File: src/rtl/arb_pkg.sv
// Shared types and sizing helpers for the round-robin single-port memory arbiter.
package arb_pkg;

    typedef enum logic [1:0] {IDLE, BUSY, RESP} arb_state_e;
    typedef enum logic {OP_READ, OP_WRITE} arb_op_e;

    localparam int WD_W_MIN = 1;

    // Watchdog counter width: $clog2(TIMEOUT+1), never narrower than one bit.
    function automatic int wd_width(input int timeout);
        int w;
        w = $clog2(timeout + 1);
        return (w < WD_W_MIN) ? WD_W_MIN : w;
    endfunction

endpackage

File: src/rtl/arbiter_rr_sdp_if.sv
// Bundle of the requester-side and memory-side signals of arbiter_rr_sdp.
interface arbiter_rr_sdp_if #(
    parameter int WIDTH     = 32,
    parameter int IDX_SIZE  = 4,
    parameter int NUM_PORTS = 4
);
    logic [NUM_PORTS*IDX_SIZE-1:0] addr;
    logic [NUM_PORTS*WIDTH-1:0]    in;
    logic [NUM_PORTS-1:0]          read_en;
    logic [NUM_PORTS-1:0]          write_en;
    logic [NUM_PORTS*WIDTH-1:0]    out;
    logic [NUM_PORTS-1:0]          read_done;
    logic [NUM_PORTS-1:0]          write_done;
    logic [IDX_SIZE-1:0]           mem_addr;
    logic [WIDTH-1:0]              mem_in;
    logic                          mem_read_en;
    logic                          mem_write_en;
    logic [WIDTH-1:0]              mem_out;
    logic                          mem_read_done;
    logic                          mem_write_done;
    logic                          timeout_err;

    // Arbiter view.
    modport slave (
        input  addr, in, read_en, write_en, mem_out, mem_read_done, mem_write_done,
        output out, read_done, write_done, mem_addr, mem_in, mem_read_en, mem_write_en,
               timeout_err
    );

    // Environment view: requesters plus the memory.
    modport master (
        output addr, in, read_en, write_en, mem_out, mem_read_done, mem_write_done,
        input  out, read_done, write_done, mem_addr, mem_in, mem_read_en, mem_write_en,
               timeout_err
    );
endinterface

File: src/rtl/arbiter_rr_sdp_rr_pick.sv
// Rotating-priority encoder: first set bit of req scanning upward from base+1, wrapping.
module rr_pick #(
    parameter int NUM_PORTS = 4,
    parameter int PW        = $clog2(NUM_PORTS)
) (
    input  logic [NUM_PORTS-1:0] req,
    input  logic [PW-1:0]        base,
    output logic                 valid,
    output logic [PW-1:0]        idx
);
    logic [PW-1:0] cand;

    always_comb begin
        valid = 1'b0;
        idx   = '0;
        cand  = '0;
        for (int i = 1; i <= NUM_PORTS; i++) begin
            cand = PW'((int'(base) + i) % NUM_PORTS);
            if (!valid && req[cand]) begin
                valid = 1'b1;
                idx   = cand;
            end
        end
    end
endmodule

File: src/rtl/arbiter_rr_sdp.sv
// Round-robin arbiter sharing one go/done memory among NUM_PORTS go/done requesters.
module arbiter_rr_sdp
    import arb_pkg::*;
#(
    parameter int WIDTH     = 32,
    parameter int SIZE      = 16,
    parameter int IDX_SIZE  = 4,
    parameter int NUM_PORTS = 4,
    parameter int TIMEOUT   = 0
) (
    input  logic             clk,
    input  logic             reset_n,
    arbiter_rr_sdp_if.slave  bus
);
    localparam int              PW      = $clog2(NUM_PORTS);
    localparam int              WD_W    = wd_width(TIMEOUT);
    localparam logic [WD_W-1:0] WD_LAST = (TIMEOUT > 0) ? WD_W'(TIMEOUT - 1) : '0;
    localparam logic [PW-1:0]   PTR_RST = PW'(NUM_PORTS - 1);

    if (NUM_PORTS < 2 || NUM_PORTS > 16 || SIZE > (1 << IDX_SIZE)) begin : g_param_check
        $error("arbiter_rr_sdp: unsupported NUM_PORTS/SIZE/IDX_SIZE combination");
    end

    arb_state_e           state_q, state_d;
    arb_op_e              op_q, op_d;
    logic [PW-1:0]        rr_ptr_q, rr_ptr_d;
    logic [PW-1:0]        g_q, g_d;
    logic [IDX_SIZE-1:0]  addr_q, addr_d;
    logic [WIDTH-1:0]     data_q, data_d;
    logic [WD_W-1:0]      wd_q, wd_d;
    logic [WIDTH-1:0]     out_q [NUM_PORTS];
    logic [WIDTH-1:0]     out_d [NUM_PORTS];
    logic [NUM_PORTS-1:0] rdone_q, rdone_d;
    logic [NUM_PORTS-1:0] wdone_q, wdone_d;
    logic                 err_q, err_d;

    logic [NUM_PORTS-1:0] req;
    logic [IDX_SIZE-1:0]  addr_a [NUM_PORTS];
    logic [WIDTH-1:0]     in_a   [NUM_PORTS];
    logic                 pick_valid;
    logic [PW-1:0]        pick_idx;
    logic                 mem_done;
    logic                 wd_expire;

    assign req = bus.read_en | bus.write_en;

    for (genvar k = 0; k < NUM_PORTS; k++) begin : g_port
        assign addr_a[k]                   = bus.addr[k*IDX_SIZE +: IDX_SIZE];
        assign in_a[k]                     = bus.in[k*WIDTH +: WIDTH];
        assign bus.out[k*WIDTH +: WIDTH]   = out_q[k];
    end

    rr_pick #(
        .NUM_PORTS (NUM_PORTS),
        .PW        (PW)
    ) u_pick (
        .req   (req),
        .base  (rr_ptr_q),
        .valid (pick_valid),
        .idx   (pick_idx)
    );

    // A done for the other operation type is deliberately ignored.
    assign mem_done  = (op_q == OP_WRITE) ? bus.mem_write_done : bus.mem_read_done;
    assign wd_expire = (TIMEOUT > 0) && (wd_q == WD_LAST);

    always_comb begin
        state_d  = state_q;
        op_d     = op_q;
        rr_ptr_d = rr_ptr_q;
        g_d      = g_q;
        addr_d   = addr_q;
        data_d   = data_q;
        wd_d     = wd_q;
        out_d    = out_q;
        rdone_d  = '0;
        wdone_d  = '0;
        err_d    = err_q;
        case (state_q)
            IDLE: begin
                if (pick_valid) begin
                    g_d      = pick_idx;
                    rr_ptr_d = pick_idx;
                    op_d     = bus.write_en[pick_idx] ? OP_WRITE : OP_READ;
                    addr_d   = addr_a[pick_idx];
                    data_d   = in_a[pick_idx];
                    wd_d     = '0;
                    state_d  = BUSY;
                end
            end
            BUSY: begin
                // A real completion on the expiry cycle takes precedence over the abort.
                if (mem_done || wd_expire) begin
                    state_d = RESP;
                    if (op_q == OP_WRITE) wdone_d[g_q] = 1'b1;
                    else                  rdone_d[g_q] = 1'b1;
                    if (mem_done) begin
                        if (op_q == OP_READ) out_d[g_q] = bus.mem_out;
                    end else begin
                        err_d = 1'b1;
                    end
                end else begin
                    wd_d = wd_q + WD_W'(1);
                end
            end
            RESP:    state_d = IDLE;
            default: state_d = IDLE;
        endcase
    end

    always_comb begin
        bus.mem_addr     = '0;
        bus.mem_in       = '0;
        bus.mem_read_en  = 1'b0;
        bus.mem_write_en = 1'b0;
        if (state_q == BUSY) begin
            bus.mem_addr = addr_q;
            if (op_q == OP_WRITE) begin
                bus.mem_write_en = 1'b1;
                bus.mem_in       = data_q;
            end else begin
                bus.mem_read_en = 1'b1;
            end
        end
    end

    assign bus.read_done   = rdone_q;
    assign bus.write_done  = wdone_q;
    assign bus.timeout_err = err_q;

    always_ff @(posedge clk) begin
        if (!reset_n) begin
            state_q  <= IDLE;
            rr_ptr_q <= PTR_RST;
            wd_q     <= '0;
            out_q    <= '{default: '0};
            rdone_q  <= '0;
            wdone_q  <= '0;
            err_q    <= 1'b0;
        end else begin
            state_q  <= state_d;
            rr_ptr_q <= rr_ptr_d;
            wd_q     <= wd_d;
            out_q    <= out_d;
            rdone_q  <= rdone_d;
            wdone_q  <= wdone_d;
            err_q    <= err_d;
        end
    end

    // Latched transaction fields are only consumed in BUSY, so they need no reset.
    always_ff @(posedge clk) begin
        op_q   <= op_d;
        g_q    <= g_d;
        addr_q <= addr_d;
        data_q <= data_d;
    end
endmodule

File: src/flat_wrapper.sv
// flat-port wrapper written by rule: the top's interface ports become plain ports
module arbiter_rr_sdp_flat import arb_pkg::*;
#(
    parameter int WIDTH     = 32,
    parameter int SIZE      = 16,
    parameter int IDX_SIZE  = 4,
    parameter int NUM_PORTS = 4,
    parameter int TIMEOUT   = 0
)
  (clk, reset_n, bus_addr, bus_in, bus_read_en, bus_write_en, bus_mem_out, bus_mem_read_done, bus_mem_write_done, bus_out, bus_read_done, bus_write_done, bus_mem_addr, bus_mem_in, bus_mem_read_en, bus_mem_write_en, bus_timeout_err);
  arbiter_rr_sdp_if #(.WIDTH(WIDTH), .IDX_SIZE(IDX_SIZE), .NUM_PORTS(NUM_PORTS)) bus_i ();
  input  logic clk;
  input  logic reset_n;
  input wire logic [$bits(bus_i.addr)-1:0] bus_addr;
  input wire logic [$bits(bus_i.in)-1:0] bus_in;
  input wire logic [$bits(bus_i.read_en)-1:0] bus_read_en;
  input wire logic [$bits(bus_i.write_en)-1:0] bus_write_en;
  input wire logic [$bits(bus_i.mem_out)-1:0] bus_mem_out;
  input wire logic [$bits(bus_i.mem_read_done)-1:0] bus_mem_read_done;
  input wire logic [$bits(bus_i.mem_write_done)-1:0] bus_mem_write_done;
  output wire logic [$bits(bus_i.out)-1:0] bus_out;
  output wire logic [$bits(bus_i.read_done)-1:0] bus_read_done;
  output wire logic [$bits(bus_i.write_done)-1:0] bus_write_done;
  output wire logic [$bits(bus_i.mem_addr)-1:0] bus_mem_addr;
  output wire logic [$bits(bus_i.mem_in)-1:0] bus_mem_in;
  output wire logic [$bits(bus_i.mem_read_en)-1:0] bus_mem_read_en;
  output wire logic [$bits(bus_i.mem_write_en)-1:0] bus_mem_write_en;
  output wire logic [$bits(bus_i.timeout_err)-1:0] bus_timeout_err;
  assign bus_i.addr = bus_addr;
  assign bus_i.in = bus_in;
  assign bus_i.read_en = bus_read_en;
  assign bus_i.write_en = bus_write_en;
  assign bus_i.mem_out = bus_mem_out;
  assign bus_i.mem_read_done = bus_mem_read_done;
  assign bus_i.mem_write_done = bus_mem_write_done;
  assign bus_out = bus_i.out;
  assign bus_read_done = bus_i.read_done;
  assign bus_write_done = bus_i.write_done;
  assign bus_mem_addr = bus_i.mem_addr;
  assign bus_mem_in = bus_i.mem_in;
  assign bus_mem_read_en = bus_i.mem_read_en;
  assign bus_mem_write_en = bus_i.mem_write_en;
  assign bus_timeout_err = bus_i.timeout_err;
  arbiter_rr_sdp #(.WIDTH(WIDTH), .SIZE(SIZE), .IDX_SIZE(IDX_SIZE), .NUM_PORTS(NUM_PORTS), .TIMEOUT(TIMEOUT)) u_core (.clk(clk), .reset_n(reset_n), .bus(bus_i));
endmodule
File: config.mk
export PLATFORM = asap7
export DESIGN_NAME = arbiter_rr_sdp_flat
export DESIGN_NICKNAME = d
export VERILOG_FILES = /design/src/rtl/arb_pkg.sv /design/src/rtl/arbiter_rr_sdp_if.sv /design/src/rtl/arbiter_rr_sdp_rr_pick.sv /design/src/rtl/arbiter_rr_sdp.sv /design/src/flat_wrapper.sv
export SDC_FILE = /design/constraint.sdc
export NUM_CORES = 1
export LEC_CHECK = 0
export ABC_AREA = 0
export BUFFER_PORTS_ARGS = -buffer_cell BUFx4_ASAP7_75t_R
export CAP_MARGIN = 20
export CORE_AREA = 2 2 15.7 22.7
export CORNER = WC
export CTS_BUF_LIST = BUFx16f_ASAP7_75t_R
export DETAILED_ROUTE_END_ITERATION = 8
export DIE_AREA = 0 0 17.7 24.7
export PLACE_DENSITY = 0.78
export SLEW_MARGIN = 25
export SYNTH_ARGS = -nofsm -noshare
export SYNTH_HDL_FRONTEND = slang
export SYNTH_SLANG_ARGS = --single-unit
File: constraint.sdc
# times in ps, capacitances in fF
create_clock -name clk -period 720 [get_ports clk]
set_clock_uncertainty 10 [all_clocks]
set_input_delay 72 -clock clk [delete_from_list [all_inputs] [get_ports clk]]
set_output_delay 72 -clock clk [all_outputs]
set_load 2 [all_outputs]
# [Word level (Yosys, flattened, before mapping)]
# Index checks and enable logic that the tools add are counted.
[totals] out_inout_bits=175 inputBits=188 register_bits=179 mem_bits_rw=0 word_cells=91 romBits=0 latch_bits=0 mem_count=0
[classes] n_lt_le_gt_ge=10 div=0 n_reduce_logical=14 n_shift=0 bitwise_logic=7 multipliers=0 n_eq_ne=3 n_mux=41 addsub=4
[ops] op="two-way mux 32 bit" count=5
[ops] op="bitwise mux 128 bit" count=1
[ops] op="binary-select mux 32 bit (select 2 bit)" count=1
[ops] op="demux 32 bit (select 2 bit)" count=1
[ops] op="less-than comparator 2 x 3 -> 1 bit, second input constant" count=6
[ops] op="two-way mux 1 bit" count=16
[ops] op="two-way mux 2 bit" count=6
[ops] op="two-way mux 4 bit" count=3
[ops] op="binary-select mux 1 bit (select 2 bit)" count=5
[ops] op="binary-select mux 4 bit (select 2 bit)" count=1
[ops] op="greater-or-equal comparator 3 bit, second input constant" count=2
[ops] op="NOT 2 -> 3 bit" count=2
[ops] op="logical AND 1 bit" count=5
[ops] op="adder 2 x 1 -> 2 bit, second input constant" count=2
[ops] op="adder 2 bit, second input constant" count=2
[ops] op="inequality test 2 x 1 -> 1 bit, second input constant" count=2
[ops] op="NOT 1 bit" count=4
[ops] op="OR 4 bit" count=1
[ops] op="one-hot mux 2 bit (2 select lines)" count=1
[ops] op="AND reduction 2 bit" count=2
[ops] op="AND reduction 4 bit" count=1
[ops] op="OR reduction 4 bit" count=1
[ops] op="zero test 1 bit" count=3
[ops] op="less-than comparator 3 x 1 -> 1 bit, second input constant" count=1
[ops] op="other kinds (5)" count=5

# [Logic depth before layout (Yosys ltp)]
# Gate-level depths: netlist (run 1).
[logic_depth] ltp_word=17 mapped_depth=8

# [By module]
# A second synthesis (run 1) with hierarchy kept.
[hier_totals] cells_unflattened=1105 hier_area_um2=133.772
[by_module_without_submodules] module="arbiter_rr_sdp" cells_each=1089 n_inst=1 area_per_inst_um2=132.430 seq_area_each_um2=52.196
[by_module_without_submodules] module="rr_pick" cells_each=16 n_inst=1 area_per_inst_um2=1.341 seq_area_each_um2=0.000

# [Worst setup path before layout (run 1)]
# Ideal clock, no wire load.
[synth_path] path_kind="reg-to-reg" startpoint="reg u_core.op_q" endpoint="reg u_core.out_q (netlist bit u_core.bus.out[55])" setup_slack_ps=281.5 setup_ps=27.6 t_required_ps=682.4 arrival_time_ps=400.9 stages_incl_launch_ff=9 synth_period_minus_slack_ps=438.5 cell_sequence="DFFHQNx1 INVx1 OR4x1 OR3x1 BUFx3 BUFx3 NAND2x1 OA211x2 BUFx2"
[synth_via] elab_chain_len=2 word_cells_on_any_way=3
[synth_lines] element="from (decl)" line_no="arbiter_rr_sdp.sv:25" rtl="arb_op_e op_q, op_d;"
[synth_lines] element="from (signal assigned)" line_no="arbiter_rr_sdp.sv:153" rtl="op_q <= op_d;"
[synth_lines] element="two-way mux 1 bit or NOT 1 bit (tied branches)"
[synth_lines] element="AND reduction 3 bit (no source line) (*)"
[synth_lines] element="to (signal assigned)" line_no="arbiter_rr_sdp.sv:144" rtl="out_q <= out_d;"
[synth_lines] element="to (decl)" line_no="arbiter_rr_sdp.sv:31" rtl="logic [WIDTH-1:0] out_q [NUM_PORTS];"
# Every way passes the cells marked *; elsewhere a longest branch is shown, timed or not.
# A chain may end at the register's enable or synchronous reset.

# [Worst setup path after layout (run 1)]
[layout_path] startpoint="reg u_core.state_q[1]" endpoint="out bus_mem_in[18]"
[layout_via] elab_chain_len=2
[layout_lines] element="from (decl)" line_no="arbiter_rr_sdp.sv:24" rtl="arb_state_e state_q, state_d;"
[layout_lines] element="from (signal assigned)" line_no="arbiter_rr_sdp.sv:141" rtl="state_q <= state_d;"
[layout_lines] element="equality test 2 x 1 -> 1 bit" line_no="arbiter_rr_sdp.sv:116" rtl="if (state_q == BUSY) begin"
[layout_lines] element="two-way mux 32 bit" line_no="arbiter_rr_sdp.sv:116"
[layout_lines] element="to (decl)" line_no="flat_wrapper.sv:25" rtl="output wire logic [$bits(bus_i.mem_in)-1:0] bus_mem_in;"
# No other way between the ends.

==> results of run 1 <==
==> power breakdown <==
group	total (uW)	internal (uW)	switching, uW
Combinational	317	176	139
Sequential	339	307	31.7
Clock	251	154	97.5
==> per-stage QoR <==
stage	util	instances	area (sq um)
floorplan	-	1128	138
global placement	0.578	1421	161
detailed placement	0.582	1431	162
CTS	0.609	1463	170
global route	0.614	1471	172
finish	0.614	1471	172
==> sequential cells by signal, indices dropped and copies added (netlist names) <==
register / count
u_core.bus.out: 128
u_core.rr_ptr_q: 2
u_core.g_q: 2
u_core.bus.write_done: 4
u_core.state_q: 2
u_core.op_q: 1
u_core.data_q: 32
u_core.bus.read_done: 4
u_core.addr_q: 4
==> synthesized netlist by cell type (all sizes together), types with 2 or more instances <==
master,number
AND2,6
AND3,7
AND4,4
AO21,100
AO211,12
AO221,25
BUF,235
DFFHQN,179
INV,145
NAND2,111
NOR2,65
OA21,4
OA211,216
OAI21,5
OR2,2
OR3,5
OR4,4
==> layout make-up <==
class / count / area [sq um]
fillers: 1468 / 108
multi-input cells: 568 / 60.0
flip-flops and latches: 179 / 52.2
repair buffers: 394 / 40.9
clock buffers: 20 / 6.42
inverters: 145 / 6.34
well taps: 152 / 4.43
clock inverters: 12 / 1.12
tie cells: 1 / 0.0437
==> metal layers <==
layer  global-route usage  vias up
M1                      -     4040
M2                  0.185     5416
M5                 0.0410        4
M3                  0.181      784
M6                      0        0
M4                 0.0750      169
M7                      0        -
==> worst min-delay path by stage <==
stage / start / end / slack (ps) / cells past startpoint
after global routing: bus_mem_out[17] / u_core.bus.out[49]$_SDFFE_PN0P_ / 39 / 2
after CTS: bus_mem_out[23] / u_core.bus.out[119]$_SDFFE_PN0P_ / 39 / 2
after floorplan: u_core.state_q[1]$_SDFFE_PN0P_ / u_core.state_q[1]$_SDFFE_PN0P_ / 89 / 1
final: bus_mem_out[23] / u_core.bus.out[55]$_SDFFE_PN0P_ / 44 / 2
after detailed placement: u_core.state_q[1]$_SDFFE_PN0P_ / u_core.state_q[1]$_SDFFE_PN0P_ / 95 / 1
after global placement: u_core.state_q[1]$_SDFFE_PN0P_ / u_core.state_q[1]$_SDFFE_PN0P_ / 93 / 1
==> cell families after synthesis <==
| logic type | after synthesis |
|---|---|
| AO/OA/AOI/OAI | 363 |
| buffers and inverters | 380 |
| AND/OR/NAND/NOR | 205 |
| flip-flops | 179 |
| other | 1 |
==> reports/metrics.cfg, run 1 <==
[run_status]
status=finished, final reports clean

[routing]
drt_iter0_drc=285
ant_nets=0
wire_per_inst_microns=2.48
wl_mm=3.65
highest_layer=M6
wl_m2_mm=1.25
dr.pass1.iters=4
dr_wl_m3_mm=1.60
vias_per_cell=7.08
wl_m4_microns=582
routed-via-count=10413
drc=0

[timing]
maxSlewHeadroom=0.222
setup_viol=0
fmax_mhz=1690
grt_setup_unrepaired=false
hold_viol=0
timing.final.ws_setup_ps=130
fin_hold_ws_ps=44.2
tns_ps=0
drv_slew=0
period_needed_ps=590
worst_slew_pin_slew_ps=249
post-route-period-util=0.820

[clock_network]
postCtsSetupBuffers=0
cts.path.max_buffers=2
root_buffer=BUFx16f
cts_buffers=17
path_clk_slew_ps=18
worstSkewPairLatency_ps=82
cts_tree=built
cts_resized=0
hold_buffers=0
cts_max_level=4
numClockSinks=179

[global_routing]
globalRoute.totalOverflow=0
grt_usage=0.0974
grt_pass1_vias=9567
grt_start_max_net_pins=83
grt_pass1_wl_mm=5.45

[power_and_ir_drop]
p_total_uw=908
pwr_density_cell_nw_per_um2=5290
ir_drop_uv=2400
leakagePower_uw=2.71

[worst_setup_path]
endpoint=bus_mem_in[18]
slowest_delay_ps=105
end_kind=primary output
cp-startpoint=u_core.state_q[1]$_SDFFE_PN0P_
rr_startpoint=u_core.rr_ptr_q[0]$_SDFFE_PN1P_
crit_arrival_ps=508
worst-path-buf-inv=3
startpoint_type=flop
crit_chain=INVx1 > OR3x1 > BUFx5 > NOR2x1 > BUFx4
cp.required_ps=638
r2r_slack_ps=197
cp_max_fo=21
cp_num_cells=5
r2r-end=u_core.data_q[11]$_DFFE_PP_
reg2regPathDepth=8
critical-path-top-delay-family=buffers and inverters
crit_slowest_cell=OR3x1
critPathKind=reg2out

[yosys]
synth_top_area_cell=DFFHQNx1
synth_top_flop_cell=DFFHQNx1
ys_ff_latch=179
synth-xor-area-share=0
synthSimpleGateAreaFrac=0.132
syn-num-nets=1316
synth_compound_area_frac=0.304
synthCells=1128
yosysWarnings=1
syn_avg_cell_area_sq_um=0.122
synth_cell_types=25
syn_area_sq_um=138
synth_comb_area_leader=compound AO/OA/AOI/OAI gates
yosys-top-cells-area=DFFHQNx1 38%, OA211x2 18%, BUFx2 9.5%, NAND2x1 7.1%, AO21x1 6.3%
ys_async_sr_fraction=0
synthAdderAreaFrac=0
ys_seq_area_frac=0.379
synth_top_area_share=0.379

[floorplan]
die_area_sq_um=437
fp.dieH_microns=24.7
core.rowCount=76
start_util=0.493
coreArea_sq_um=279
die_w_microns=17.7
io_pins=363

[final_layout]
final_common_cell=BUFx4
final_nets=1494
drive_gt1_frac=0.524
mostFrequentLayoutCells=361 x BUFx4, 216 x OA211x2, 179 x DFFHQNx1
n_antenna_cell=0
area_delta_synth_final_pct=24.7

[min_path]
holdCritPathClass=in2reg

[place]
dp_hpwl_mm=2.80
preCtsSetupSlack_ps=148
numPortBuffers=361
globalplace.congestion=0.573

[flow_run]
max_cap_viol_count=0

(Power assumes the default switching activity.)
==> inputs of run 2 (changes only) <==
- clock period: 720 -> 597 ps (I/O delays scaled with it)
==> reports/metrics.cfg, run 2 (same netlist as run 1, synthesis figures left out) <==
[run_status]
status=finished, final reports clean

[global_routing]
grt_pass1_vias=9563  ; -0.042%
grt_start_max_net_pins=103  ; +24%
grt_pass1_wl_mm=5.47  ; +0.35%
grt_usage=0.0973  ; about the same
globalRoute.totalOverflow=0  ; unchanged

[clock_network]
cts_tree=built
postCtsSetupBuffers=0  ; unchanged
hold_buffers=0  ; unchanged
cts.path.max_buffers=2  ; unchanged
worstSkewPairLatency_ps=83  ; about the same
cts_resized=0  ; unchanged
cts_buffers=17  ; unchanged
cts_max_level=4  ; unchanged
path_clk_slew_ps=18  ; about the same
root_buffer=BUFx16f
numClockSinks=179  ; unchanged

[place]
dp_hpwl_mm=2.74  ; -2.1%
numPortBuffers=361  ; unchanged
preCtsSetupSlack_ps=93.5  ; -54.9 ps
globalplace.congestion=0.568  ; -0.80%

[min_path]
holdCritPathClass=in2reg

[routing]
ant_nets=0  ; unchanged
routed-via-count=10390  ; -0.22%
wl_m2_mm=1.23  ; -1.7%
wire_per_inst_microns=2.48  ; about the same
dr.pass1.iters=4  ; unchanged
drc=0  ; unchanged
wl_m4_microns=597  ; +2.6%
drt_iter0_drc=314  ; +10%
dr_wl_m3_mm=1.56  ; -2.1%
vias_per_cell=7.11  ; +0.39%
wl_mm=3.63  ; -0.55%

[timing]
post-route-period-util=0.942
timing.final.ws_setup_ps=34.7  ; -95.1 ps
worst_slew_pin_slew_ps=225  ; -24.4 ps
fmax_mhz=1780
grt_setup_unrepaired=false
drv_slew=0  ; unchanged
period_needed_ps=562
setup_viol=0  ; unchanged
hold_viol=0  ; unchanged
tns_ps=0  ; unchanged
maxSlewHeadroom=0.298  ; +0.0762

[floorplan]
core.rowCount=76  ; unchanged
io_pins=363  ; unchanged
die_w_microns=17.7  ; unchanged
start_util=0.493  ; unchanged
die_area_sq_um=437  ; unchanged
coreArea_sq_um=279  ; unchanged
fp.dieH_microns=24.7  ; unchanged

[worst_setup_path]
end_kind=primary output
rr_startpoint=u_core.rr_ptr_q[0]$_SDFFE_PN1P_
startpoint_type=flop
reg2regPathDepth=8  ; unchanged
cp.required_ps=527  ; -111 ps
r2r_slack_ps=75  ; -122 ps
cp-startpoint=u_core.state_q[1]$_SDFFE_PN0P_
critPathKind=reg2out
r2r-end=u_core.data_q[19]$_DFFE_PP_
endpoint=bus_mem_in[21]
crit_arrival_ps=493  ; -16 ps
cp_max_fo=21  ; unchanged

[power_and_ir_drop]
ir_drop_uv=2870  ; +20%
pwr_density_cell_nw_per_um2=6270  ; +18%
p_total_uw=1070  ; +18%
leakagePower_uw=2.69  ; -0.80%

[final_layout]
mostFrequentLayoutCells=361 x BUFx4, 216 x OA211x2, 179 x DFFHQNx1
n_antenna_cell=0  ; unchanged
final_common_cell=BUFx4
drive_gt1_frac=0.522  ; -0.00174
largest_reg_flops=128  ; unchanged
area_delta_synth_final_pct=23.9
final_nets=1486  ; -0.54%

[flow_run]
max_cap_viol_count=0  ; unchanged

-- run 2: routing by layer --
metal | vias to the layer above | global-route usage
M1 | 4023 | -
M2 | 5412 | 0.183
M3 | 774 | 0.177
M4 | 179 | 0.0761
M5 | 2 | 0.0468
M6 | 0 | 0
M7 | - | 0
-- run 2: metrics by stage --
stage | cell area (sq um) | utilization | instances | hold slack, ps
CTS | 169 | 0.603 | 1454 | 27.8
detailed placement | 161 | 0.578 | 1423 | 93.8
floorplan | 138 | - | 1128 | 84.1
global route | 170 | 0.610 | 1462 | 27.0
global placement | 161 | 0.578 | 1423 | 93.2
finish | 170 | 0.610 | 1462 | 32.0
-- run 2: report_power, final --
group / switching [uW] / internal (uW) / total, uW
Combinational: 166 / 206 / 374
Clock: 117 / 169 / 285
Sequential: 38.0 / 370 / 409
-- run 2: area by class of cell --
type                    count  area (sq um)
clock buffers              18          5.77
clock inverters            13          1.25
fillers                  1390           109
inverters                 145          6.34
multi-input cells         568          60.0
flip-flops and latches    179          52.2
well taps                 152          4.43
tie cells                   1        0.0437
repair buffers            386          40.4
-- run 2: how the worst min path moves through the flow --
stage	depth (start not counted)	from	endpoint
finish	2	bus_mem_out[20]	u_core.bus.out[52]$_SDFFE_PN0P_
global route	2	bus_mem_out[8]	u_core.bus.out[40]$_SDFFE_PN0P_
CTS	2	bus_mem_out[20]	u_core.bus.out[52]$_SDFFE_PN0P_
detailed placement	1	u_core.state_q[1]$_SDFFE_PN0P_	u_core.state_q[1]$_SDFFE_PN0P_
global placement	1	u_core.state_q[1]$_SDFFE_PN0P_	u_core.state_q[1]$_SDFFE_PN0P_
floorplan	2	bus_mem_write_done	u_core.bus.write_done[0]$_SDFF_PN0_
-- run 2: worst max-delay path, stage by stage (launching register included) --
cell and delay, ps:
DFFHQNx1 98, INVx1 30, OR3x1 111, BUFx6f 80, NOR2x1 28, BUFx4 47
==> inputs of run 3 (changes only) <==
- PLACE_DENSITY: 0.78 -> not set
- PLACE_DENSITY_LB_ADDON: not set -> 0.08
- SKIP_CTS_REPAIR_TIMING: not set -> 1
- clock period: 597 -> 600 ps (I/O delays scaled with it)
==> reports/metrics.cfg, run 3 (same netlist as run 1, synthesis figures left out) <==
[timing]
tns_ps=0  ; unchanged
fin_hold_ws_ps=32.8  ; +0.813 ps
setup_viol=0  ; unchanged
worst_slew_pin_slew_ps=229  ; +4.86 ps
maxSlewHeadroom=0.283  ; -0.0152
drv_slew=0  ; unchanged
hold_viol=0  ; unchanged
grt_setup_unrepaired=false
period_needed_ps=528
fmax_mhz=1890
post-route-period-util=0.880

[min_path]
min-delay-start=bus_mem_out[5]
holdCritPathClass=in2reg
holdPathStages=2  ; unchanged

[final_layout]
seq_area_sq_um=52.2  ; unchanged
final_common_cell=BUFx4
largest_reg_flops=128  ; unchanged
drive_gt1_frac=0.519  ; -0.00305
fill_cells=1542  ; +11%
final_nets=1485  ; -0.067%
final_util=0.607  ; -0.00334
n_antenna_cell=0  ; unchanged
multi_input_area_sq_um=60.0  ; unchanged
area_delta_synth_final_pct=23.2
mostFrequentLayoutCells=361 x BUFx4, 216 x OA211x2, 179 x DFFHQNx1

[worst_setup_path]
reg2regPathDepth=6  ; -2
startpoint_type=flop
rr_startpoint=u_core.rr_ptr_q[0]$_SDFFE_PN1P_
crit_arrival_ps=458  ; -35 ps
cp_max_fo=32  ; +52%
cp.required_ps=530  ; +3 ps
end_kind=primary output
critPathKind=reg2out
cp-startpoint=u_core.state_q[1]$_SDFFE_PN0P_

[flow_run]
max_cap_viol_count=0  ; unchanged

[global_routing]
grt_pass1_vias=9357  ; -2.2%
grt_start_max_net_pins=95  ; -7.8%
grt_usage=0.0990  ; +0.00172
grt_pass1_wl_mm=5.49  ; +0.48%
globalRoute.totalOverflow=0  ; unchanged

[routing]
drt_iter0_drc=285  ; -9.2%
wl_m2_mm=1.32  ; +7.5%
routed-via-count=10182  ; -2.0%
dr.pass1.iters=4  ; unchanged
vias_per_cell=6.96  ; -2.0%
wl_m4_microns=561  ; -6.0%
wire_per_inst_microns=2.54  ; +2.2%
dr_wl_m3_mm=1.59  ; +1.6%
ant_nets=0  ; unchanged
wl_mm=3.71  ; +2.2%
drc=0  ; unchanged

[clock_network]
cts_tree=built
cts_buffers=17  ; unchanged
root_buffer=BUFx16f
numClockSinks=179  ; unchanged
cts.path.max_buffers=2  ; unchanged
cts_max_level=4  ; unchanged
worstSkewPairLatency_ps=83  ; about the same
path_clk_slew_ps=18  ; about the same

[place]
globalplace.congestion=0.562  ; -1.0%
numPortBuffers=361  ; unchanged
dp_hpwl_mm=2.78  ; +1.4%

[floorplan]
coreArea_sq_um=279  ; unchanged
start_util=0.493  ; unchanged
fp.dieH_microns=24.7  ; unchanged
core.rowCount=76  ; unchanged
die_area_sq_um=437  ; unchanged
io_pins=363  ; unchanged
die_w_microns=17.7  ; unchanged

[power_and_ir_drop]
ir_drop_uv=2520  ; -12%
pwr_density_cell_nw_per_um2=6220  ; -0.73%
leakagePower_uw=2.66  ; -1.0%
p_total_uw=1050  ; -1.3%

[run_status]
status=finished, final reports clean

## run 3: cell types whose count changed in the layout (fill, tap and decap cells not counted)
cell          before  now
INVx1            145  149
BUFx16f           20   18
BUFx2              8   10
BUFx3              3    1
BUFx6f             3    5
INVx5              3    1
BUFx10             3    2
CKINVDCx5p33       1    0
## run 3: layer usage
metal  global-route usage  part of all wire  up-vias
M7                      0                 0        -
M6                      0                 0        0
M5                 0.0465             0.066        6
M4                 0.0746              0.15      180
M3                  0.178              0.43      666
M2                  0.193              0.35     5308
M1                      -                 -     4022
## run 3: cell type report
type	count	share of cell area
Tie cell	1	0.000258
Inverter	145	0.0374
Multi-Input combinational cell	568	0.354
Tap cell	152	0.0261
Sequential cell	179	0.308
Timing Repair Buffer	385	0.235
Clock buffer	18	0.0341
Clock inverter	14	0.00533
## run 3: path summary, 6_finish.rpt
path | endpoint | slack [ps]
max | bus_mem_in[18] | 72
min | u_core.bus.out[5]$_SDFFE_PN0P_ | 33
max reg2reg | u_core.data_q[3]$_DFFE_PP_ | 102
min reg2reg | u_core.state_q[1]$_SDFFE_PN0P_ | 94
## run 3: stage by stage
step	worst slack [ps]	area, sq um	instances
6_report	72.2	170	1462
5_1_grt	46.1	170	1462
4_1_cts	72.3	169	1458
3_5_place_dp	102	162	1426
3_3_place_gp	100	162	1424
2_1_floorplan	162	138	1128
## run 3: critical path, cell delays in order, from the launching register on
cell,delay (ps)
DFFHQNx1,98
INVx1,30
OR3x1,32
BUFx3,96
NOR2x1,41
BUFx4,54
## run 3: where the power goes
| part | internal, uW | switching, uW | total [uW] |
|---|---|---|---|
| combinational | 202 | 166 | 369 |
| clock | 166 | 113 | 279 |
| sequential | 369 | 37.4 | 406 |
